File: src/rtl/txts_queue_ctrl_pkg.sv
// Shared definitions for the tx timestamp queue: entry field widths,
// interrupt FSM encodings and PTP messageType constants.
package txts_queue_ctrl_pkg;

  localparam int TS_W      = 80;
  localparam int SEQID_W   = 16;
  localparam int MSGTYPE_W = 4;
  localparam int ENTRY_W   = TS_W + SEQID_W + MSGTYPE_W;

  typedef enum logic [1:0] {
    ST_IDLE = 2'd0,
    ST_PEND = 2'd1,
    ST_ERR  = 2'd2
  } irq_state_t;

  localparam logic [MSGTYPE_W-1:0] MSG_SYNC        = 4'd0;
  localparam logic [MSGTYPE_W-1:0] MSG_DELAY_REQ   = 4'd1;
  localparam logic [MSGTYPE_W-1:0] MSG_PDELAY_REQ  = 4'd2;
  localparam logic [MSGTYPE_W-1:0] MSG_PDELAY_RESP = 4'd3;

endpackage

File: src/rtl/txts_queue_mem.sv
// Timestamp queue storage: DEPTH x ENTRY_W register array, registered write,
// combinational read. Contents are deliberately not reset.
module txts_queue_mem
  import txts_queue_ctrl_pkg::*;
#(
  parameter int DEPTH = 4,
  parameter int PTR_W = $clog2(DEPTH)
) (
  input  logic               clk,
  input  logic               we,
  input  logic [PTR_W-1:0]   waddr,
  input  logic [ENTRY_W-1:0] wdata,
  input  logic [PTR_W-1:0]   raddr,
  output logic [ENTRY_W-1:0] rdata
);

  logic [ENTRY_W-1:0] mem [DEPTH];

  always_ff @(posedge clk) begin
    if (we) mem[waddr] <= wdata;
  end

  assign rdata = mem[raddr];

endmodule

File: src/rtl/txts_queue_ctrl.sv
// PTP tx timestamp capture queue with overflow tracking and interrupt.
// Optional messageType filtering is enabled by defining TXTS_TYPE_FILTER_EN.
//
// state | meaning
// IDLE  | queue empty, no overflow pending
// PEND  | entries present, no overflow pending
// ERR   | overflow flag set (a capture was dropped)
module txts_queue_ctrl
  import txts_queue_ctrl_pkg::*;
#(
  parameter int DEPTH = 4,
  parameter int CNT_W = 8
) (
  input  logic                       rtc_clk,
  input  logic                       rtc_rst_n,
  input  logic                       txts_valid_i,
  input  logic [TS_W-1:0]            txts_ts_i,
  input  logic [SEQID_W-1:0]         txts_seqid_i,
  input  logic [MSGTYPE_W-1:0]       txts_msgtype_i,
  input  logic                       cfg_en_i,
  input  logic                       cfg_int_en_i,
  input  logic [15:0]                cfg_type_mask_i,
  input  logic                       flush_i,
  input  logic                       pop_i,
  input  logic                       clr_ovf_i,
  output logic                       head_valid_o,
  output logic [TS_W-1:0]            head_ts_o,
  output logic [SEQID_W-1:0]         head_seqid_o,
  output logic [MSGTYPE_W-1:0]       head_msgtype_o,
  output logic [$clog2(DEPTH):0]     level_o,
  output logic                       ovf_o,
  output logic [CNT_W-1:0]           drop_cnt_o,
  output logic                       int_txts_o
);

  localparam int PTR_W = $clog2(DEPTH);
  localparam int LVL_W = PTR_W + 1;

  logic [PTR_W-1:0]   wr_ptr_q, rd_ptr_q;
  logic [LVL_W-1:0]   level_q, level_d;
  logic               ovf_q;
  logic [CNT_W-1:0]   drop_cnt_q;
  logic               int_q;
  irq_state_t         state_q, state_d;
  logic               type_ok, capture, full, empty;
  logic               pop_ok, push_ok, drop;
  logic [ENTRY_W-1:0] head_entry;

`ifdef TXTS_TYPE_FILTER_EN
  assign type_ok = cfg_type_mask_i[txts_msgtype_i];
`else
  logic unused_type_mask;
  assign unused_type_mask = ^cfg_type_mask_i;
  assign type_ok = 1'b1;
`endif

  assign capture = txts_valid_i & cfg_en_i & type_ok;
  assign full    = (level_q == LVL_W'(DEPTH));
  assign empty   = (level_q == '0);
  assign pop_ok  = pop_i & ~empty & ~flush_i;
  // A same-cycle pop frees a slot, so a full queue still accepts the push.
  assign push_ok = capture & ~flush_i & (~full | pop_ok);
  assign drop    = capture & ~flush_i & full & ~pop_ok;

  always_comb begin
    level_d = level_q;
    if (flush_i)               level_d = '0;
    else if (push_ok & ~pop_ok) level_d = level_q + LVL_W'(1);
    else if (pop_ok & ~push_ok) level_d = level_q - LVL_W'(1);
  end

  txts_queue_mem #(.DEPTH(DEPTH), .PTR_W(PTR_W)) u_mem (
    .clk   (rtc_clk),
    .we    (push_ok),
    .waddr (wr_ptr_q),
    .wdata ({txts_ts_i, txts_seqid_i, txts_msgtype_i}),
    .raddr (rd_ptr_q),
    .rdata (head_entry)
  );

  always_ff @(posedge rtc_clk or negedge rtc_rst_n) begin
    if (!rtc_rst_n) begin
      wr_ptr_q   <= '0;
      rd_ptr_q   <= '0;
      level_q    <= '0;
      ovf_q      <= 1'b0;
      drop_cnt_q <= '0;
      int_q      <= 1'b0;
    end else begin
      level_q <= level_d;
      int_q   <= cfg_int_en_i & (~empty | ovf_q);
      if (flush_i) begin
        wr_ptr_q <= '0;
        rd_ptr_q <= '0;
      end else begin
        if (push_ok) wr_ptr_q <= wr_ptr_q + PTR_W'(1);
        if (pop_ok)  rd_ptr_q <= rd_ptr_q + PTR_W'(1);
      end
      // A drop coinciding with a clear restarts the count at one.
      if (drop) begin
        ovf_q      <= 1'b1;
        drop_cnt_q <= clr_ovf_i ? CNT_W'(1) :
                      (&drop_cnt_q) ? drop_cnt_q : drop_cnt_q + CNT_W'(1);
      end else if (clr_ovf_i) begin
        ovf_q      <= 1'b0;
        drop_cnt_q <= '0;
      end
    end
  end

  always_ff @(posedge rtc_clk or negedge rtc_rst_n) begin
    if (!rtc_rst_n) state_q <= ST_IDLE;
    else            state_q <= state_d;
  end

  always_comb begin
    state_d = state_q;
    if (drop) begin
      state_d = ST_ERR;
    end else begin
      case (state_q)
        ST_IDLE: if (level_d != '0) state_d = ST_PEND;
        ST_PEND: if (level_d == '0) state_d = ST_IDLE;
        ST_ERR:  if (clr_ovf_i) state_d = (level_d != '0) ? ST_PEND : ST_IDLE;
        default: state_d = ST_IDLE;
      endcase
    end
  end

  assign head_valid_o   = ~empty;
  assign head_ts_o      = head_entry[ENTRY_W-1 -: TS_W];
  assign head_seqid_o   = head_entry[MSGTYPE_W +: SEQID_W];
  assign head_msgtype_o = head_entry[MSGTYPE_W-1:0];
  assign level_o        = level_q;
  assign ovf_o          = ovf_q;
  assign drop_cnt_o     = drop_cnt_q;
  assign int_txts_o     = int_q;

endmodule

File: config.mk
export PLATFORM = ihp-sg13g2
export DESIGN_NAME = txts_queue_ctrl
export DESIGN_NICKNAME = d
export VERILOG_FILES = /design/src/rtl/txts_queue_ctrl_pkg.sv /design/src/rtl/txts_queue_mem.sv /design/src/rtl/txts_queue_ctrl.sv
export SDC_FILE = /design/constraint.sdc
export NUM_CORES = 1
export LEC_CHECK = 0
export ABC_AREA = 1
export BUFFER_PORTS_ARGS = -buffer_cell sg13g2_buf_2
export CAP_MARGIN = 10
export CORE_MARGIN = 35
export CORE_UTILIZATION = 35
export DETAILED_ROUTE_END_ITERATION = 10
export PLACE_DENSITY = 0.57
export SYNTH_ARGS = -nofsm -noshare
export SYNTH_HDL_FRONTEND = slang
export SYNTH_SLANG_ARGS = --single-unit
File: constraint.sdc
create_clock -name rtc_clk -period 1.57 [get_ports rtc_clk]
set_clock_uncertainty 0.2 [all_clocks]
set_input_delay 0.314 -clock rtc_clk [delete_from_list [all_inputs] [get_ports rtc_clk]]
set_output_delay 0.314 -clock rtc_clk [all_outputs]
set_load 0.05 [all_outputs]
File: ihp-sg13g2_excerpts/config.mk
# From ihp-sg13g2/config.mk (excerpt)
# The design's config.mk overrides what is set with ?=.
export DONT_USE_CELLS += \
sg13g2_lgcp_1 \
sg13g2_sighold \
sg13g2_slgcp_1 \
sg13g2_dfrbp_2
export IO_PLACER_V ?= Metal2
export IO_PLACER_H ?= Metal3
export MIN_ROUTING_LAYER    ?= Metal2
export MAX_ROUTING_LAYER    ?= Metal5
File: ihp-sg13g2_excerpts/tech.lef
# From ihp-sg13g2/lef/sg13g2_tech.lef (excerpt)
LAYER Metal1
  TYPE ROUTING ;
  DIRECTION HORIZONTAL ;
  PITCH 0.42 ;
  WIDTH 0.16 ;
END Metal1
LAYER Metal2
  TYPE ROUTING ;
  DIRECTION VERTICAL ;
  PITCH 0.48 ;
  WIDTH 0.20 ;
END Metal2
LAYER Metal3
  TYPE ROUTING ;
  DIRECTION HORIZONTAL ;
  PITCH 0.42 ;
  WIDTH 0.20 ;
END Metal3
LAYER Metal4
  TYPE ROUTING ;
  DIRECTION VERTICAL ;
  PITCH 0.48 ;
  WIDTH 0.20 ;
END Metal4
LAYER Metal5
  TYPE ROUTING ;
  DIRECTION HORIZONTAL ;
  PITCH 0.42 ;
  WIDTH 0.20 ;
END Metal5
# From ihp-sg13g2/lef/sg13g2_stdcell.lef (excerpt)
SITE CoreSite
  CLASS CORE ;
  SIZE 0.48 BY 3.78 ;
END CoreSite
File: ihp-sg13g2_excerpts/setRC.tcl
# From ihp-sg13g2/setRC.tcl (excerpt)
# Resistance in kohm and capacitance in pF, per um of wire. Final timing uses extracted values instead.
set_layer_rc -layer Metal2 -resistance 2.53519E-03 -capacitance 1.69121E-04
set_layer_rc -layer Metal3 -resistance 1.54329E-03 -capacitance 1.82832E-04
set_layer_rc -layer Metal4 -resistance 6.31424E-04 -capacitance 1.66454E-04
set_layer_rc -layer Metal5 -resistance 6.84051E-04 -capacitance 8.57431E-05
set_wire_rc -signal -resistance 2.07259E-03 -capacitance 1.73072E-04
set_wire_rc -clock -resistance 2.48603E-03 -capacitance 1.44812E-04
File: ihp-sg13g2_excerpts/cells.lib
/* Excerpt of the cell library that the flow read, with its values unchanged. Cells: for some kinds
   of gate, the type with the most total area after synthesis of run 1. Some cells of the worst
   setup path after synthesis of run 1 are included. Some of that path's arcs have their delay
   table, with only the index points near the path's slews and loads. The other tables are samples,
   cut to their first index points. Everything else is left out. */
/* ihp-sg13g2/lib/sg13g2_stdcell_typ_1p20V_25C.lib */
library (sg13g2_stdcell_typ_1p20V_25C) {
  delay_model : table_lookup;
  capacitive_load_unit (1,pf);
  leakage_power_unit : "1pW";
  time_unit : "1ns";
  voltage_unit : "1V";
  nom_temperature : 25;
  nom_voltage : 1.2;
  operating_conditions (sg13g2_stdcell_typ_1p20V_25C) {
    process : 1;
    temperature : 25;
    voltage : 1.2;
  }
  lu_table_template (TIMING_DELAY_7x7ds1) {
    variable_1 : input_net_transition;
    variable_2 : total_output_net_capacitance;
  }
  power_lut_template (passive_POWER_7x1ds1) {
    variable_1 : input_transition_time;
  }
  cell (sg13g2_a21oi_1) {
    area : 9.072;
    cell_leakage_power : 114.477;
    pin (Y) {
      direction : "output";
      function : "!((A1*A2)+B1)";
    }
    pin (A1) {
      direction : "input";
      capacitance : 0.00301392;
    }
    pin (A2) {
      direction : "input";
      capacitance : 0.00304949;
    }
    pin (B1) {
      direction : "input";
      capacitance : 0.00287829;
    }
  }
  cell (sg13g2_dfrbpq_1) {
    area : 48.9888;
    cell_leakage_power : 510.516;
    pin (Q) {
      direction : "output";
      function : "IQ";
      timing () {
        related_pin : "CLK";
        timing_sense : non_unate;
        timing_type : rising_edge;
        cell_fall (TIMING_DELAY_7x7ds1) {
          index_1 ("0.0186, 0.0966");
          index_2 ("0.039, 0.0648, 0.108");
          values ( \
            "0.243731, 0.300859, 0.396453", \
            "0.281603, 0.338701, 0.434144" \
          );
        }
      }
    }
    pin (CLK) {
      direction : "input";
      capacitance : 0.00276968;
      internal_power () {
        rise_power (passive_POWER_7x1ds1) {
          index_1 ("0.0186, 0.0966, 0.174");
          values ( \
            "0.0110468, 0.0106605, 0.0106869" \
          );
        }
      }
    }
    pin (D) {
      direction : "input";
      capacitance : 0.00141962;
    }
    pin (RESET_B) {
      direction : "input";
      capacitance : 0.00508666;
    }
    ff (IQ,IQN) {
      clear : "RESET_B'";
      clocked_on : "CLK";
      next_state : "D";
    }
  }
  cell (sg13g2_nand2_1) {
    area : 7.2576;
    cell_leakage_power : 81.2456;
    pin (Y) {
      direction : "output";
      function : "!(A*B)";
      timing () {
        related_pin : "A";
        timing_sense : negative_unate;
        timing_type : combinational;
        cell_fall (TIMING_DELAY_7x7ds1) {
          index_1 ("0.0186, 0.0966");
          index_2 ("0.001, 0.0234, 0.039, 0.0648");
          values ( \
            "0.0301493, 0.124142, 0.187883, 0.29313", \
            "0.0529312, 0.165599, 0.230177, 0.335584" \
          );
        }
      }
    }
    pin (A) {
      direction : "input";
      capacitance : 0.00288593;
    }
    pin (B) {
      direction : "input";
      capacitance : 0.00297812;
    }
  }
  cell (sg13g2_nand2_2) {
    area : 10.8864;
    pin (Y) {
      direction : "output";
      function : "!(A*B)";
      timing () {
        related_pin : "B";
        timing_sense : negative_unate;
        timing_type : combinational;
        cell_rise (TIMING_DELAY_7x7ds1) {
          index_1 ("0.0966, 0.174");
          index_2 ("0.001, 0.0468");
          values ( \
            "0.0487727, 0.133504", \
            "0.0611994, 0.168046" \
          );
        }
      }
    }
    pin (A) {
      direction : "input";
      capacitance : 0.00559162;
    }
    pin (B) {
      direction : "input";
      capacitance : 0.00571313;
    }
  }
  cell (sg13g2_nand3_1) {
    area : 9.072;
    pin (Y) {
      direction : "output";
      function : "!(A*B*C)";
      timing () {
        related_pin : "A";
        timing_sense : negative_unate;
        timing_type : combinational;
        cell_fall (TIMING_DELAY_7x7ds1) {
          index_1 ("0.0186, 0.0966, 0.174");
          index_2 ("0.001, 0.0234");
          values ( \
            "0.0439296, 0.180243", \
            "0.0694206, 0.217081", \
            "0.0856332, 0.252329" \
          );
        }
      }
      timing () {
        related_pin : "B";
        timing_sense : negative_unate;
        timing_type : combinational;
        cell_fall (TIMING_DELAY_7x7ds1) {
          index_1 ("0.0966, 0.174");
          index_2 ("0.001, 0.0234");
          values ( \
            "0.0793009, 0.223065", \
            "0.0964369, 0.254611" \
          );
        }
      }
    }
    pin (A) {
      direction : "input";
      capacitance : 0.00287977;
    }
    pin (B) {
      direction : "input";
      capacitance : 0.00300949;
    }
    pin (C) {
      direction : "input";
      capacitance : 0.00297917;
    }
  }
  cell (sg13g2_nor2_2) {
    area : 10.8864;
    pin (Y) {
      direction : "output";
      function : "!(A+B)";
      timing () {
        related_pin : "A";
        timing_sense : negative_unate;
        timing_type : combinational;
        cell_rise (TIMING_DELAY_7x7ds1) {
          index_1 ("0.0966, 0.174, 0.3294");
          index_2 ("0.001, 0.0234, 0.039");
          values ( \
            "0.0627281, 0.136898, 0.183051", \
            "0.0745904, 0.16073, 0.209575", \
            "0.0886413, 0.198483, 0.254663" \
          );
        }
      }
    }
    pin (A) {
      direction : "input";
      capacitance : 0.00580332;
    }
    pin (B) {
      direction : "input";
      capacitance : 0.00560432;
    }
  }
  cell (sg13g2_nor2b_1) {
    area : 9.072;
    pin (Y) {
      direction : "output";
      function : "!(A+!B_N)";
      timing () {
        related_pin : "A";
        timing_sense : negative_unate;
        timing_type : combinational;
        cell_rise (TIMING_DELAY_7x7ds1) {
          index_1 ("0.0186, 0.0966, 0.174");
          index_2 ("0.001, 0.0234, 0.039");
          values ( \
            "0.035322, 0.168088, 0.258256", \
            "0.0582541, 0.20336, 0.293643", \
            "0.0706163, 0.236802, 0.328509" \
          );
        }
      }
    }
    pin (A) {
      direction : "input";
      capacitance : 0.00292348;
    }
    pin (B_N) {
      direction : "input";
      capacitance : 0.00226593;
    }
  }
  cell (sg13g2_o21ai_1) {
    area : 9.072;
    cell_leakage_power : 126.64;
    pin (Y) {
      direction : "output";
      function : "!((A1+A2)*B1)";
    }
    pin (A1) {
      direction : "input";
      capacitance : 0.00337155;
    }
    pin (A2) {
      direction : "input";
      capacitance : 0.0033406;
    }
    pin (B1) {
      direction : "input";
      capacitance : 0.00320963;
    }
  }
}
# Word level (Yosys, flattened, before mapping)
# Memories as Yosys holds them, arrays and structs flattened.
# Cells that the tools add are included.
[op_classes]
addsub = 5
mul = 0
div = 0
order_cmp = 0
n_eq_ne = 2
shift = 0
n_mux = 15
bitwise_logic = 17
reduce_logical = 7
[ops]
columns = ["op", "count"]
rows = [
  ["$mux 8", 4],
  ["$and 1x1->1", 10],
  ["$mux 3", 3],
  ["$add 8x1->8 const B", 1],
  ["$mux 2", 4],
  ["$reduce_and 8->1", 1],
  ["$reduce_bool 2->1", 3],
  ["$not 1->1", 5],
  ["$add 2x1->2 const B", 2],
  ["$mux 1", 4],
  ["$add 3x1->3 const B", 1],
  ["$eq 3x3->1 const B", 1],
  ["$logic_not 3->1", 1],
  ["$reduce_bool 3->1", 1],
  ["$sub 3x1->3 const B", 1],
  ["$ne 2x2->1 const B", 1],
  ["$or 1x1->1", 2],
  ["$reduce_and 2->1", 1],
]
[word_totals]
register_bits = 17
latchBits = 0
mem_bits_rw = 400
mem_bits_ro = 0
in_bits = 124
memories = 1
[memory_table]
columns = ["memory", "words", "width", "read_ports", "rd_ports_with_merged_regs", "wr", "line_no", "source"]
rows = [
  ["u_mem.mem", 4, 100, 1, 0, 1, "txts_queue_mem.sv:17", "logic [ENTRY_W-1:0] mem [DEPTH];"],
]

# Logic depth before layout (Yosys ltp)
# Gate-level depths: netlist of run 1.
[logic_depth]
word_depth = 11
depth_mapped = 10
mapped_depth_nobuf = 10

# Hierarchy
# From an unflattened synthesis of run 1, not the netlist that was laid out.
[hier_totals]
cells_unflattened = 2801
area_unflattened_um2 = 41401.0
[modules_own_cells]
columns = ["module", "n_inst", "cells_each", "area_per_inst_um2"]
rows = [
  ["txts_queue_mem", 1, 2694, 39806.1],
  ["txts_queue_ctrl", 1, 107, 1594.9],
]

# Worst setup path before layout of run 1
# Ideal clock, no wire load.
[synth_timing]
path_type = "reg-to-reg"
start = "reg level_q[0], in the netlist level_o[0]"
end = "reg level_q[2], in the netlist level_o[2]"
setup_time_ns = 0.120
arrival_ns = 1.319
slack_ns = -0.069
stages_incl_launch_ff = 10
n_path_buf = 0
synth_period_minus_slack_ns = 1.639
cell_sequence = "dfrbpq_1 > nor2_2 > nand2_1 > nand2_1 > nand3_1 > nand2_2 > nand3_1 > nand2_1 > nand2_1 > nor2b_1"
[synth_between]
elab_chain_cells = 9
word_cells_on_any_way = 18
cone_classes = "add/sub (2); eq/ne (1); mux (3); bitwise (10); reduce/logical (2)"
[synth_lines]
columns = ["item", "line_no", "source"]
rows = [
  ["start: declaration", "txts_queue_ctrl.sv:40", "logic [LVL_W-1:0] level_q, level_d;"],
  ["start signal: assignment", "txts_queue_ctrl.sv:90", "level_q <= level_d;"],
  ["$logic_not 3->1 *", "txts_queue_ctrl.sv:59", "assign empty = (level_q == '0);"],
  ["$not 1->1 *", "n/a", ""],
  ["net head_valid_o", "txts_queue_ctrl.sv:26", "output logic head_valid_o,"],
  ["$and 1x1->1 * (2 in a row)", "txts_queue_ctrl.sv:60", "assign pop_ok = pop_i & ~empty & ~flush_i;"],
  ["$or 1x1->1", "txts_queue_ctrl.sv:62", "assign push_ok = capture & ~flush_i & (~full | pop_ok);"],
  ["$and 1x1->1", "txts_queue_ctrl.sv:62", ""],
  ["$and 1x1->1 / $not 1->1 (equally long branches)", "txts_queue_ctrl.sv:68, txts_queue_ctrl.sv:69", ""],
  ["$mux 3 / $and 1x1->1 (equally long branches)", "txts_queue_ctrl.sv:68, txts_queue_ctrl.sv:69", ""],
  ["$mux 3 / $reduce_bool 3->1 (equally long branches)", "n/a", ""],
]
# Mark *: on every way through the listed nets, which the timed path passes. The rest lies on a longest branch. The select of a mux whose other input is x is not followed.
# A chain may end at the register's enable or synchronous reset.

# Worst setup path after layout of run 1
[layout_timing]
start = "reg rd_ptr_q[0]"
end = "out head_msgtype_o[0]"
[layout_between]
elab_chain_cells = 1
[layout_lines]
columns = ["item", "line_no", "source"]
rows = [
  ["start: declaration", "txts_queue_ctrl.sv:39", "logic [PTR_W-1:0] wr_ptr_q, rd_ptr_q;"],
  ["start signal: assignment", "txts_queue_ctrl.sv:97", "if (pop_ok) rd_ptr_q <= rd_ptr_q + PTR_W'(1);"],
  ["$mem_v2 4x100", "n/a", ""],
  ["end: declaration", "txts_queue_ctrl.sv:29", "output logic [MSGTYPE_W-1:0] head_msgtype_o,"],
]
# Every way passes these cells.

# The excerpt's cells in the synthesized netlist of run 1
[synth_cell_usage]
columns = ["cell", "count", "area_um2"]
rows = [
  ["dfrbpq_1", 417, 20428.3],
  ["nand2_1", 533, 3868.3],
  ["o21ai_1", 307, 2785.1],
  ["a21oi_1", 306, 2776.0],
  ["nand3_1", 12, 108.9],
  ["nor2b_1", 4, 36.3],
  ["nor2_2", 3, 32.7],
  ["nand2_2", 1, 10.9],
  ["types not in the excerpt (17)", 494, 4223.8],
  ["total", 2077, 34270.2],
]

# Slew, load and delay along the worst setup path after synthesis of run 1
# Ideal clock, no wire load.
[synth_path_start]
path_type = "reg-to-reg"
launch_clk_at_ns = 0.0000
[synth_arcs]
columns = ["cell", "arc", "edges", "input_slew_ns", "fanout", "load_pF", "arc_delay_ns", "t_out_ns"]
rows = [
  ["dfrbpq_1", "CLK to Q", "rise to fall", 0.0000, 5, 0.0645, 0.2913, 0.2913],
  ["nor2_2", "A to Y", "fall to rise", 0.2012, 4, 0.0119, 0.1210, 0.4122],
  ["nand2_1", "A to Y", "rise to fall", 0.0949, 4, 0.0587, 0.3098, 0.7221],
  ["nand2_1", "A to Y", "fall to rise", 0.3332, 4, 0.0122, 0.1417, 0.8638],
  ["nand3_1", "B to Y", "rise to fall", 0.1167, 3, 0.0134, 0.1653, 1.0291],
  ["nand2_2", "B to Y", "fall to rise", 0.1392, 6, 0.0185, 0.0927, 1.1218],
  ["nand3_1", "A to Y", "rise to fall", 0.0714, 1, 0.0028, 0.0730, 1.1948],
  ["nand2_1", "A to Y", "fall to rise", 0.0576, 1, 0.0029, 0.0397, 1.2345],
  ["nand2_1", "A to Y", "rise to fall", 0.0343, 1, 0.0028, 0.0428, 1.2773],
  ["nor2b_1", "A to Y", "fall to rise", 0.0319, 1, 0.0014, 0.0417, 1.3190],
]
[synth_capture]
arrival_ns = 1.3190
required_time_ns = 1.2499
slack_ns = -0.0692

==> results of run 1 <==
report_power, final:
| part | switching [mW] | total (mW) | internal (mW) |
|---|---|---|---|
| logic | 6.24 | 12.2 | 5.98 |
| registers | 0.874 | 18.3 | 17.5 |
| clock network | 3.14 | 9.25 | 6.11 |
synth_stat cells (all sizes together):
| cell type | count | area share |
|---|---|---|
| a21oi | 306 | 0.081 |
| nand2b | 2 | 0.00053 |
| xnor2 | 4 | 0.0017 |
| dfrbpq | 417 | 0.60 |
| o21ai | 307 | 0.081 |
| nor2b | 5 | 0.0014 |
| nand4 | 1 | 0.00032 |
| inv | 116 | 0.019 |
| buf | 160 | 0.046 |
| nor3 | 4 | 0.0013 |
| a22oi | 100 | 0.032 |
| nor2 | 107 | 0.023 |
| or2 | 1 | 0.00026 |
| nand2 | 534 | 0.11 |
| tiehi | 1 | 0.00021 |
| nand3 | 12 | 0.0032 |
worst max path at each step:
stage | start | endpoint | slack, ps | depth (start not counted)
2_1_floorplan | rd_ptr_q[0] | head_msgtype_o[0] | 70 | 6
3_3_place_gp | cfg_en_i | u_mem.mem[1][98] | -140 | 10
3_5_place_dp | cfg_en_i | u_mem.mem[1][81] | -170 | 10
4_1_cts | rd_ptr_q[0] | head_ts_o[59] | -290 | 7
5_1_grt | rd_ptr_q[0] | head_seqid_o[1] | -360 | 6
6_report | rd_ptr_q[0] | head_msgtype_o[0] | -190 | 6
critical path: stages (launching register included):
cell	delay [ps]
dfrbpq_2	240
buf_8	110
buf_16	80
buf_2	90
a21oi_1	70
a22oi_1	200
buf_8	160
repair_timing:
action,CTS,global route
resized for setup,489,86
setup buffers,12,10
setup endpoints to repair,101,150
gates cloned,0,0
hold endpoints to repair,45,4
pin swaps,73,83
hold buffers,25,3
flip-flops by register name, indices dropped and copies added (netlist names):
signal / cells
int_txts_o: 1
ovf_o: 1
rd_ptr_q: 2
wr_ptr_q: 2
level_o: 3
u_mem.mem: 400
drop_cnt_o: 8
layout make-up:
cell class,instances,area (µm²),share of cell area
multi-input combinational,1383,12600,0.251
clock buffer,66,2990,0.0598
sequential,417,20400,0.408
clock inverter,1,5.44,0.000109
tie,400,2900,0.0579
inverter,116,646,0.0129
timing repair buffer,590,10600,0.211
through the flow:
step / hold WS, ps / power, mW / utilization / area [µm²] / worst slack [ps]
after floorplan: 68.0 / 23.4 / - / 37200 / 68.5
after global placement: 75.3 / 26.6 / 0.434 / 42000 / -139
after detailed placement: 79.5 / 26.7 / 0.434 / 42000 / -171
after CTS: 0.236 / 39.7 / 0.510 / 49400 / -295
after global routing: 2.32 / 41.4 / 0.517 / 50100 / -358
final: 60.0 / 39.8 / 0.517 / 50100 / -192
logic make-up after synthesis:
group	Yosys count	synth area share
compound gates	713	0.194
xor+xnor	4	0.00169
buf+inv	276	0.0649
flops	417	0.596
other cells	1	0.000212
simple gates	666	0.143
metal layers:
layer / vias up / share of wire / global-route usage
Metal2: 7191 / 0.55 / 0.158
Metal3: 147 / 0.44 / 0.111
Metal4: 0 / 0.0097 / 0
Metal1: 8685 / - / -
Metal5: - / 0 / 0
==> flow_summary.yaml, run 1 <==
outcome:
  status: "finished with violations"
  violations: "negative setup slack"
cells_and_area:
  fill_cells: 5327
  insertedDiodeCount: 0
  syn_to_final_growth_pct: 46.2
  mostFrequentLayoutCell: "nand2_1"
  final_nets: 3094
  final_cell_mix: "484 x nand2_1, 415 x dfrbpq_1, 400 x tiehi"
  fin_cells: 2973
  drive_above_1_share: 0.255
logic_synthesis:
  yosys.cell_types.count: 25
  ys_seq_area_frac: 0.596
  yosysWarnings: 1
  synth.avg_cell_area_um2: 16.5
  synthCells: 2077
  syn_area_um2: 34300
  synth_seq_cells: 417
worst_setup_path:
  crit_fanout: 8
  ff2ff_path_depth: 10
  crit_arrival_ps: 1250
  start_kind: "flip-flop"
  cp.required_ps: 1060
  r2r-end: "u_mem.mem[1][81]"
  r2r-start: "level_o[1]"
  r2r_slack_ps: 100
  worstSetupPathType: "flip-flop to primary output"
  crit_path_end_kind: "primary output"
timing:
  fin_setup_tns_ps: -13050
  post-route-period-util: 1.12
  setup_viol: 98
  hold_viol: 0
  report.final.slew_viol_count: 0
  max_freq_mhz: 568
  setup_ws_ps: -192
  drv_fanout: 0
  tightestPinTransition_ps: 236
  rsz0062_at_grt: "true"
  min_period_ps: 1760
  relSlewSlack: 0.906
clock_tree:
  cts_sinks: 417
  cts_root_buf: "buf_16"
  cts_buffers: 62
  cts_tree: "done"
  cts_max_level: 3
  clk_pin_slew_worst_paths_ps: 30
  clockBufferDepth: 3
  clk_latency_ps: 290
global_route:
  grt_use_total: 0.0663
  grt_pass1_wl_um: 117000
  gr-total-overflow: 0
  grt_start_max_net_pins: 9
  grt_pass1_vias: 16800
  antenna_found_initial: 0
detailed_routing:
  drt_iter0_drc: 611
  via_per_inst: 5.39
  route.detailed.drc: 0
  wl_metal4_um: 742
  vias: 16000
  drt-metal2-wl_um: 41700
  wl_um: 76300
  ant_nets: 0
  first_pass_iters: 4
  dr_wl_metal3_um: 33800
  wire_per_inst_um: 25.7
floorplanning:
  rows: 82
  initial_core_util: 0.354
  taps: 0
  chipHeight_um: 383
  dieArea_um2: 147000
  core_area_um2: 96900
  io_pins: 238
  die_w_um: 383
placed_design:
  place_congestion: 0.528
  dp.cells: 2859
  portBuffers: 221
  post-dp-hpwl_um: 58300
power:
  power.density_nw_per_um2: 795
  peakVddDrop_uv: 21500
  power_leakage_nw: 3360
min_path:
  hold_path_depth: 3
  min_path_type: "input port to flip-flop"
  min_from: "txts_ts_i[9]"
  min_delay_worst_endpoint: "u_mem.mem[3][29]"
run:
  cap_violations: 0
(Power assumes the default switching activity.)
==> run 2: changes to the inputs <==
- CORE_UTILIZATION: 35 -> 40
- PLACE_DENSITY: 0.57 -> 0.63
==> flow_summary.yaml, run 2 (synthesis results as in run 1) <==
outcome:
  status: "finished with violations"
  violations: "negative setup slack"
worst_setup_path:
  cp.required_ps: 1060
  crit_path_end_kind: "primary output"
  start_kind: "flip-flop"
  crit_arrival_ps: 1240
  crit_fanout: 8
  critPathSlowestCell: "dfrbpq_2"
  worstSetupPathType: "flip-flop to primary output"
  cp_slowest_stage_delay_ps: 240
  crit_top_cell: "buf_16"
  crit_chain: "buf_8 > buf_16 > buf_16 > buf_16 > a21oi_2 > a22oi_1 > buf_8"
clock_tree:
  cts_tree: "done"
  cts_max_level: 3
  clk_pin_slew_worst_paths_ps: 30
  cts_root_buf: "buf_16"
  cts_sinks: 417
  clockBufferDepth: 3
  cts_buffers: 62
  clk_latency_ps: 290
global_route:
  gr-total-overflow: 0
  grt_pass1_wl_um: 117000
  grt_pass1_vias: 16900
  antenna_found_initial: 0
  grt_start_max_net_pins: 9
  grt_use_total: 0.0739
floorplanning:
  dieArea_um2: 132000
  core_area_um2: 84000
  io_pins: 238
  chipHeight_um: 363
  taps: 0
  die_w_um: 363
  initial_core_util: 0.408
  rows: 76
power:
  internal_power_mw: 29.2
  p_comb_frac: 0.299
  peakVddDrop_uv: 25800
  clkPwrFrac: 0.236
  power.switching_mw: 10.2
  power_leakage_nw: 2580
  seq_power_share: 0.465
  swShare: 0.259
  power.density_nw_per_um2: 795
detailed_routing:
  first_pass_iters: 5
  ant_nets: 0
  wl_um: 77100
  via_per_inst: 5.47
  vias: 16300
  wire_per_inst_um: 25.9
  route.detailed.drc: 0
  drt_iter0_drc: 758
timing:
  hold_ws_ps: 51.3
  rsz0062_at_grt: "true"
  setup_viol: 100
  max_freq_mhz: 572
  relSlewSlack: 0.905
  post-route-period-util: 1.11
  report.final.slew_viol_count: 0
  hold_viol: 0
  min_period_ps: 1750
  setup_ws_ps: -179
  tightestPinTransition_ps: 237
  drv_fanout: 0
  fin_setup_tns_ps: -12820
cells_and_area:
  fill_cells: 4286
  insertedDiodeCount: 0
  syn_to_final_growth_pct: 44.8
  fin_util: 0.591
  final_cell_mix: "479 x nand2_1, 413 x dfrbpq_1, 400 x tiehi"
  multi_input_area_um2: 12300
  largest_register_ffs: 400
  mostFrequentLayoutCell: "nand2_1"
  top_register: "u_mem.mem"
  drive_above_1_share: 0.242
  seq_area_um2: 20400
  final_nets: 3097
placed_design:
  post-dp-hpwl_um: 58700
  portBuffers: 221
  place_congestion: 0.529
run:
  cap_violations: 0
min_path:
  min_path_type: "input port to flip-flop"
run 2: cell type report:
type                       instances  area share
clock inverter                     1    0.000110
multi-input combinational       1383       0.249
sequential                       417       0.412
timing repair buffer             593       0.208
inverter                         116      0.0131
clock buffer                      66      0.0603
tie                              400      0.0585
run 2: power groups by stage:
stage               Clock [mW]  Combinational [mW]  Sequential (mW)
floorplan                    0                5.21             18.2
detailed placement           0                8.42             18.3
global placement             0                8.30             18.3
global route              9.77                12.6             18.5
CTS                       9.40                11.4             18.3
finish                    9.30                11.8             18.3
run 2: worst max-delay path: cells and delay by family (launching register included):
family | cells | cell delay [ps]
compound gates | 2 | 230
buf+inv | 5 | 480
flops | 1 | 240
run 2: metrics by stage:
stage / setup slack [ps] / power [mW] / cell area (µm²) / cells
floorplan: 68.5 / 23.4 / 37200 / 2476
global placement: -198 / 26.6 / 42300 / 2874
detailed placement: -424 / 26.8 / 42300 / 2878
CTS: -267 / 39.1 / 48600 / 2966
global route: -302 / 40.9 / 49600 / 2976
finish: -179 / 39.4 / 49600 / 2976
run 2: routing by layer:
metal | vias up | routed length (µm) | global-route usage
Metal1 | 8687 | - | -
Metal2 | 7405 | 41900 | 0.178
Metal3 | 174 | 34400 | 0.123
Metal4 | 0 | 839 | 0
Metal5 | - | 0 | 0
run 2: final timing paths:
| kind | start | endpoint | slack [ps] | depth (start not counted) |
|---|---|---|---|---|
| worst max-delay path | rd_ptr_q[0] | head_ts_o[28] | -180 | 7 |
| worst min-delay path | txts_ts_i[53] | u_mem.mem[3][73] | 50 | 3 |
| worst max register to register | level_o[1] | u_mem.mem[1][75] | 40 | 13 |
| worst min register to register | u_mem.mem[2][60] | u_mem.mem[2][60] | 90 | 2 |
| max in group asynchronous | rtc_rst_n | drop_cnt_o[6] | 810 | 2 |
| min in group asynchronous | rtc_rst_n | int_txts_o | 90 | 1 |
run 2: timing repair:
item                       in CTS  in global routing
setup endpoints to repair     134                355
setup buffers                  11                 10
gates resized for setup       411                130
hold buffers                   10                  0
hold endpoints to repair       19                  0
pin swaps                      70                 83
==> run 3: changes to the inputs <==
- BUFFER_PORTS_ARGS: -buffer_cell sg13g2_buf_2 -> default
- DONT_BUFFER_PORTS: default -> 1
- PLACE_DENSITY: 0.63 -> 0.6
==> flow_summary.yaml, run 3 (synthesis results as in run 1) <==
outcome:
  status: "finished with violations"
  violations: "negative setup slack"
detailed_routing:
  wl_um: 76200
  via_per_inst: 5.49
  ant_nets: 0
  dr_wl_metal3_um: 32200
  wire_per_inst_um: 25.9
  drt-metal2-wl_um: 42500
  vias: 16200
  drt_iter0_drc: 711
  route.detailed.drc: 0
  wl_metal4_um: 1490
  first_pass_iters: 5
worst_setup_path:
  critPathSlowestCell: "dfrbpq_2"
  cp.required_ps: 1060
  cp_slowest_stage_delay_ps: 220
  crit_fanout: 8
  start_kind: "flip-flop"
  crit_path_end_kind: "primary output"
  crit_arrival_ps: 1280
  critPathBufInv: 6
  worstSetupPathType: "flip-flop to primary output"
  crit_top_cell: "buf_16"
  crit_chain: "buf_16 > buf_8 > buf_16 > buf_16 > a21oi_1 > a22oi_1 > buf_2 > buf_8"
  crit_family: "buffers and inverters"
timing:
  tightestPinTransition_ps: 311
  rsz0062_at_grt: "true"
  max_freq_mhz: 556
  report.final.slew_viol_count: 0
  hold_viol: 0
  relSlewSlack: 0.876
  post-route-period-util: 1.14
  setup_viol: 100
  drv_fanout: 0
  min_period_ps: 1800
  setup_ws_ps: -227
floorplanning:
  dieArea_um2: 132000
  taps: 0
  core_area_um2: 84000
  io_pins: 238
  initial_core_util: 0.408
  die_w_um: 363
  rows: 76
  chipHeight_um: 363
clock_tree:
  clk_pin_slew_worst_paths_ps: 30
  cts_tree: "done"
  clockBufferDepth: 3
  cts_max_level: 3
  cts_sinks: 417
  clk_latency_ps: 290
  cts_root_buf: "buf_16"
  cts_buffers: 62
cells_and_area:
  fill_cells: 4293
  final_nets: 3064
  syn_to_final_growth_pct: 44.3
  fin_util: 0.589
  top_register: "u_mem.mem"
  drive_above_1_share: 0.189
  mostFrequentLayoutCell: "nand2_1"
  insertedDiodeCount: 0
  largest_register_ffs: 400
  fin_area_um2: 49500
  final_cell_mix: "522 x nand2_1, 413 x dfrbpq_1, 400 x tiehi"
global_route:
  grt_use_total: 0.0731
  grt_start_max_net_pins: 18
  grt_pass1_wl_um: 116000
  gr-total-overflow: 0
  antenna_found_initial: 0
  grt_pass1_vias: 16700
placed_design:
  portBuffers: 0
  post-dp-hpwl_um: 57500
  place_congestion: 0.521
  placedInstanceArea_um2: 42100
run:
  cap_violations: 0
min_path:
  min_path_type: "input port to flip-flop"
power:
  clkPwrFrac: 0.236
  swShare: 0.257
  peakVddDrop_uv: 22100
  power.density_nw_per_um2: 794
  seq_power_share: 0.467
  internal_power_mw: 29.1
  p_comb_frac: 0.296
  power_leakage_nw: 2600
  power.switching_mw: 10.1
[run 3: cell count changes in the layout (fill, tap and decap cells not counted), moves of 6 or more]
cell,change
buf_2,-103
buf_1,-6
nand2_2,-43
dlygate4sd3_1,+95
buf_8,-12
buf_16,-7
nand2_1,+43
[run 3: worst paths after layout]
check	slack, ps	start	cells past startpoint	endpoint
worst max-delay path	-230	rd_ptr_q[0]	8	head_ts_o[68]
worst min-delay path	80	flush_i	4	level_o[2]
worst max register to register	70	level_o[1]	11	u_mem.mem[1][29]
worst min register to register	90	u_mem.mem[2][52]	2	u_mem.mem[2][52]
max in group asynchronous	360	rtc_rst_n	3	drop_cnt_o[6]
min in group asynchronous	520	rtc_rst_n	2	rd_ptr_q[0]
[run 3: final cells by class]
type,count,area [µm²],share of cell area
flip-flops and latches,417,20400,0.413
multi-input cells,1383,12200,0.246
repair buffers,560,10300,0.208
clock buffers,66,2990,0.0605
tie cells,400,2900,0.0587
inverters,116,650,0.0131
clock inverters,1,5.44,0.000110
[run 3: repair_timing]
action / in CTS / in global routing
setup buffers: 11 / 14
hold buffers: 105 / 0
endpoints found under the setup margin: 135 / 352
gates resized for setup: 175 / 128
pin swaps: 74 / 70
hold endpoints to repair: 428 / 0
[run 3: worst register-to-register path: cells and delay by family (launching register included)]
| family | cells | stage delay, ps |
|---|---|---|
| buf+inv | 4 | 440 |
| compound gates | 1 | 70 |
| flops | 1 | 180 |
| simple gates | 6 | 480 |
[run 3: layer usage]
layer,share of wire,global-route usage,up-vias
Metal4,0.020,0.00130,2
Metal2,0.56,0.181,7353
Metal1,-,-,8609
Metal3,0.42,0.116,205
Metal5,0.000039,0,-
[run 3: power groups by stage]
| stage | logic, mW | registers (mW) | clock network [mW] |
|---|---|---|---|
| 6_report | 11.6 | 18.3 | 9.28 |
| 5_1_grt | 12.5 | 18.5 | 9.76 |
| 4_1_cts | 11.2 | 18.3 | 9.40 |
| 3_5_place_dp | 10.2 | 18.4 | 0 |
| 3_3_place_gp | 10.1 | 18.3 | 0 |
| 2_1_floorplan | 5.21 | 18.2 | 0 |
[run 3: stage by stage]
stage | setup slack [ps] | cells | hold slack [ps] | power (mW) | TNS (ps)
CTS | -264 | 2928 | 25.1 | 38.9 | -21210
finish | -227 | 2943 | 83.0 | 39.2 | -13300
floorplan | 68.5 | 2476 | 68.0 | 23.4 | 0
global route | -346 | 2943 | 55.6 | 40.7 | -27860
global placement | -160 | 2742 | 77.3 | 28.3 | -12330
detailed placement | -181 | 2746 | 79.9 | 28.5 | -15970
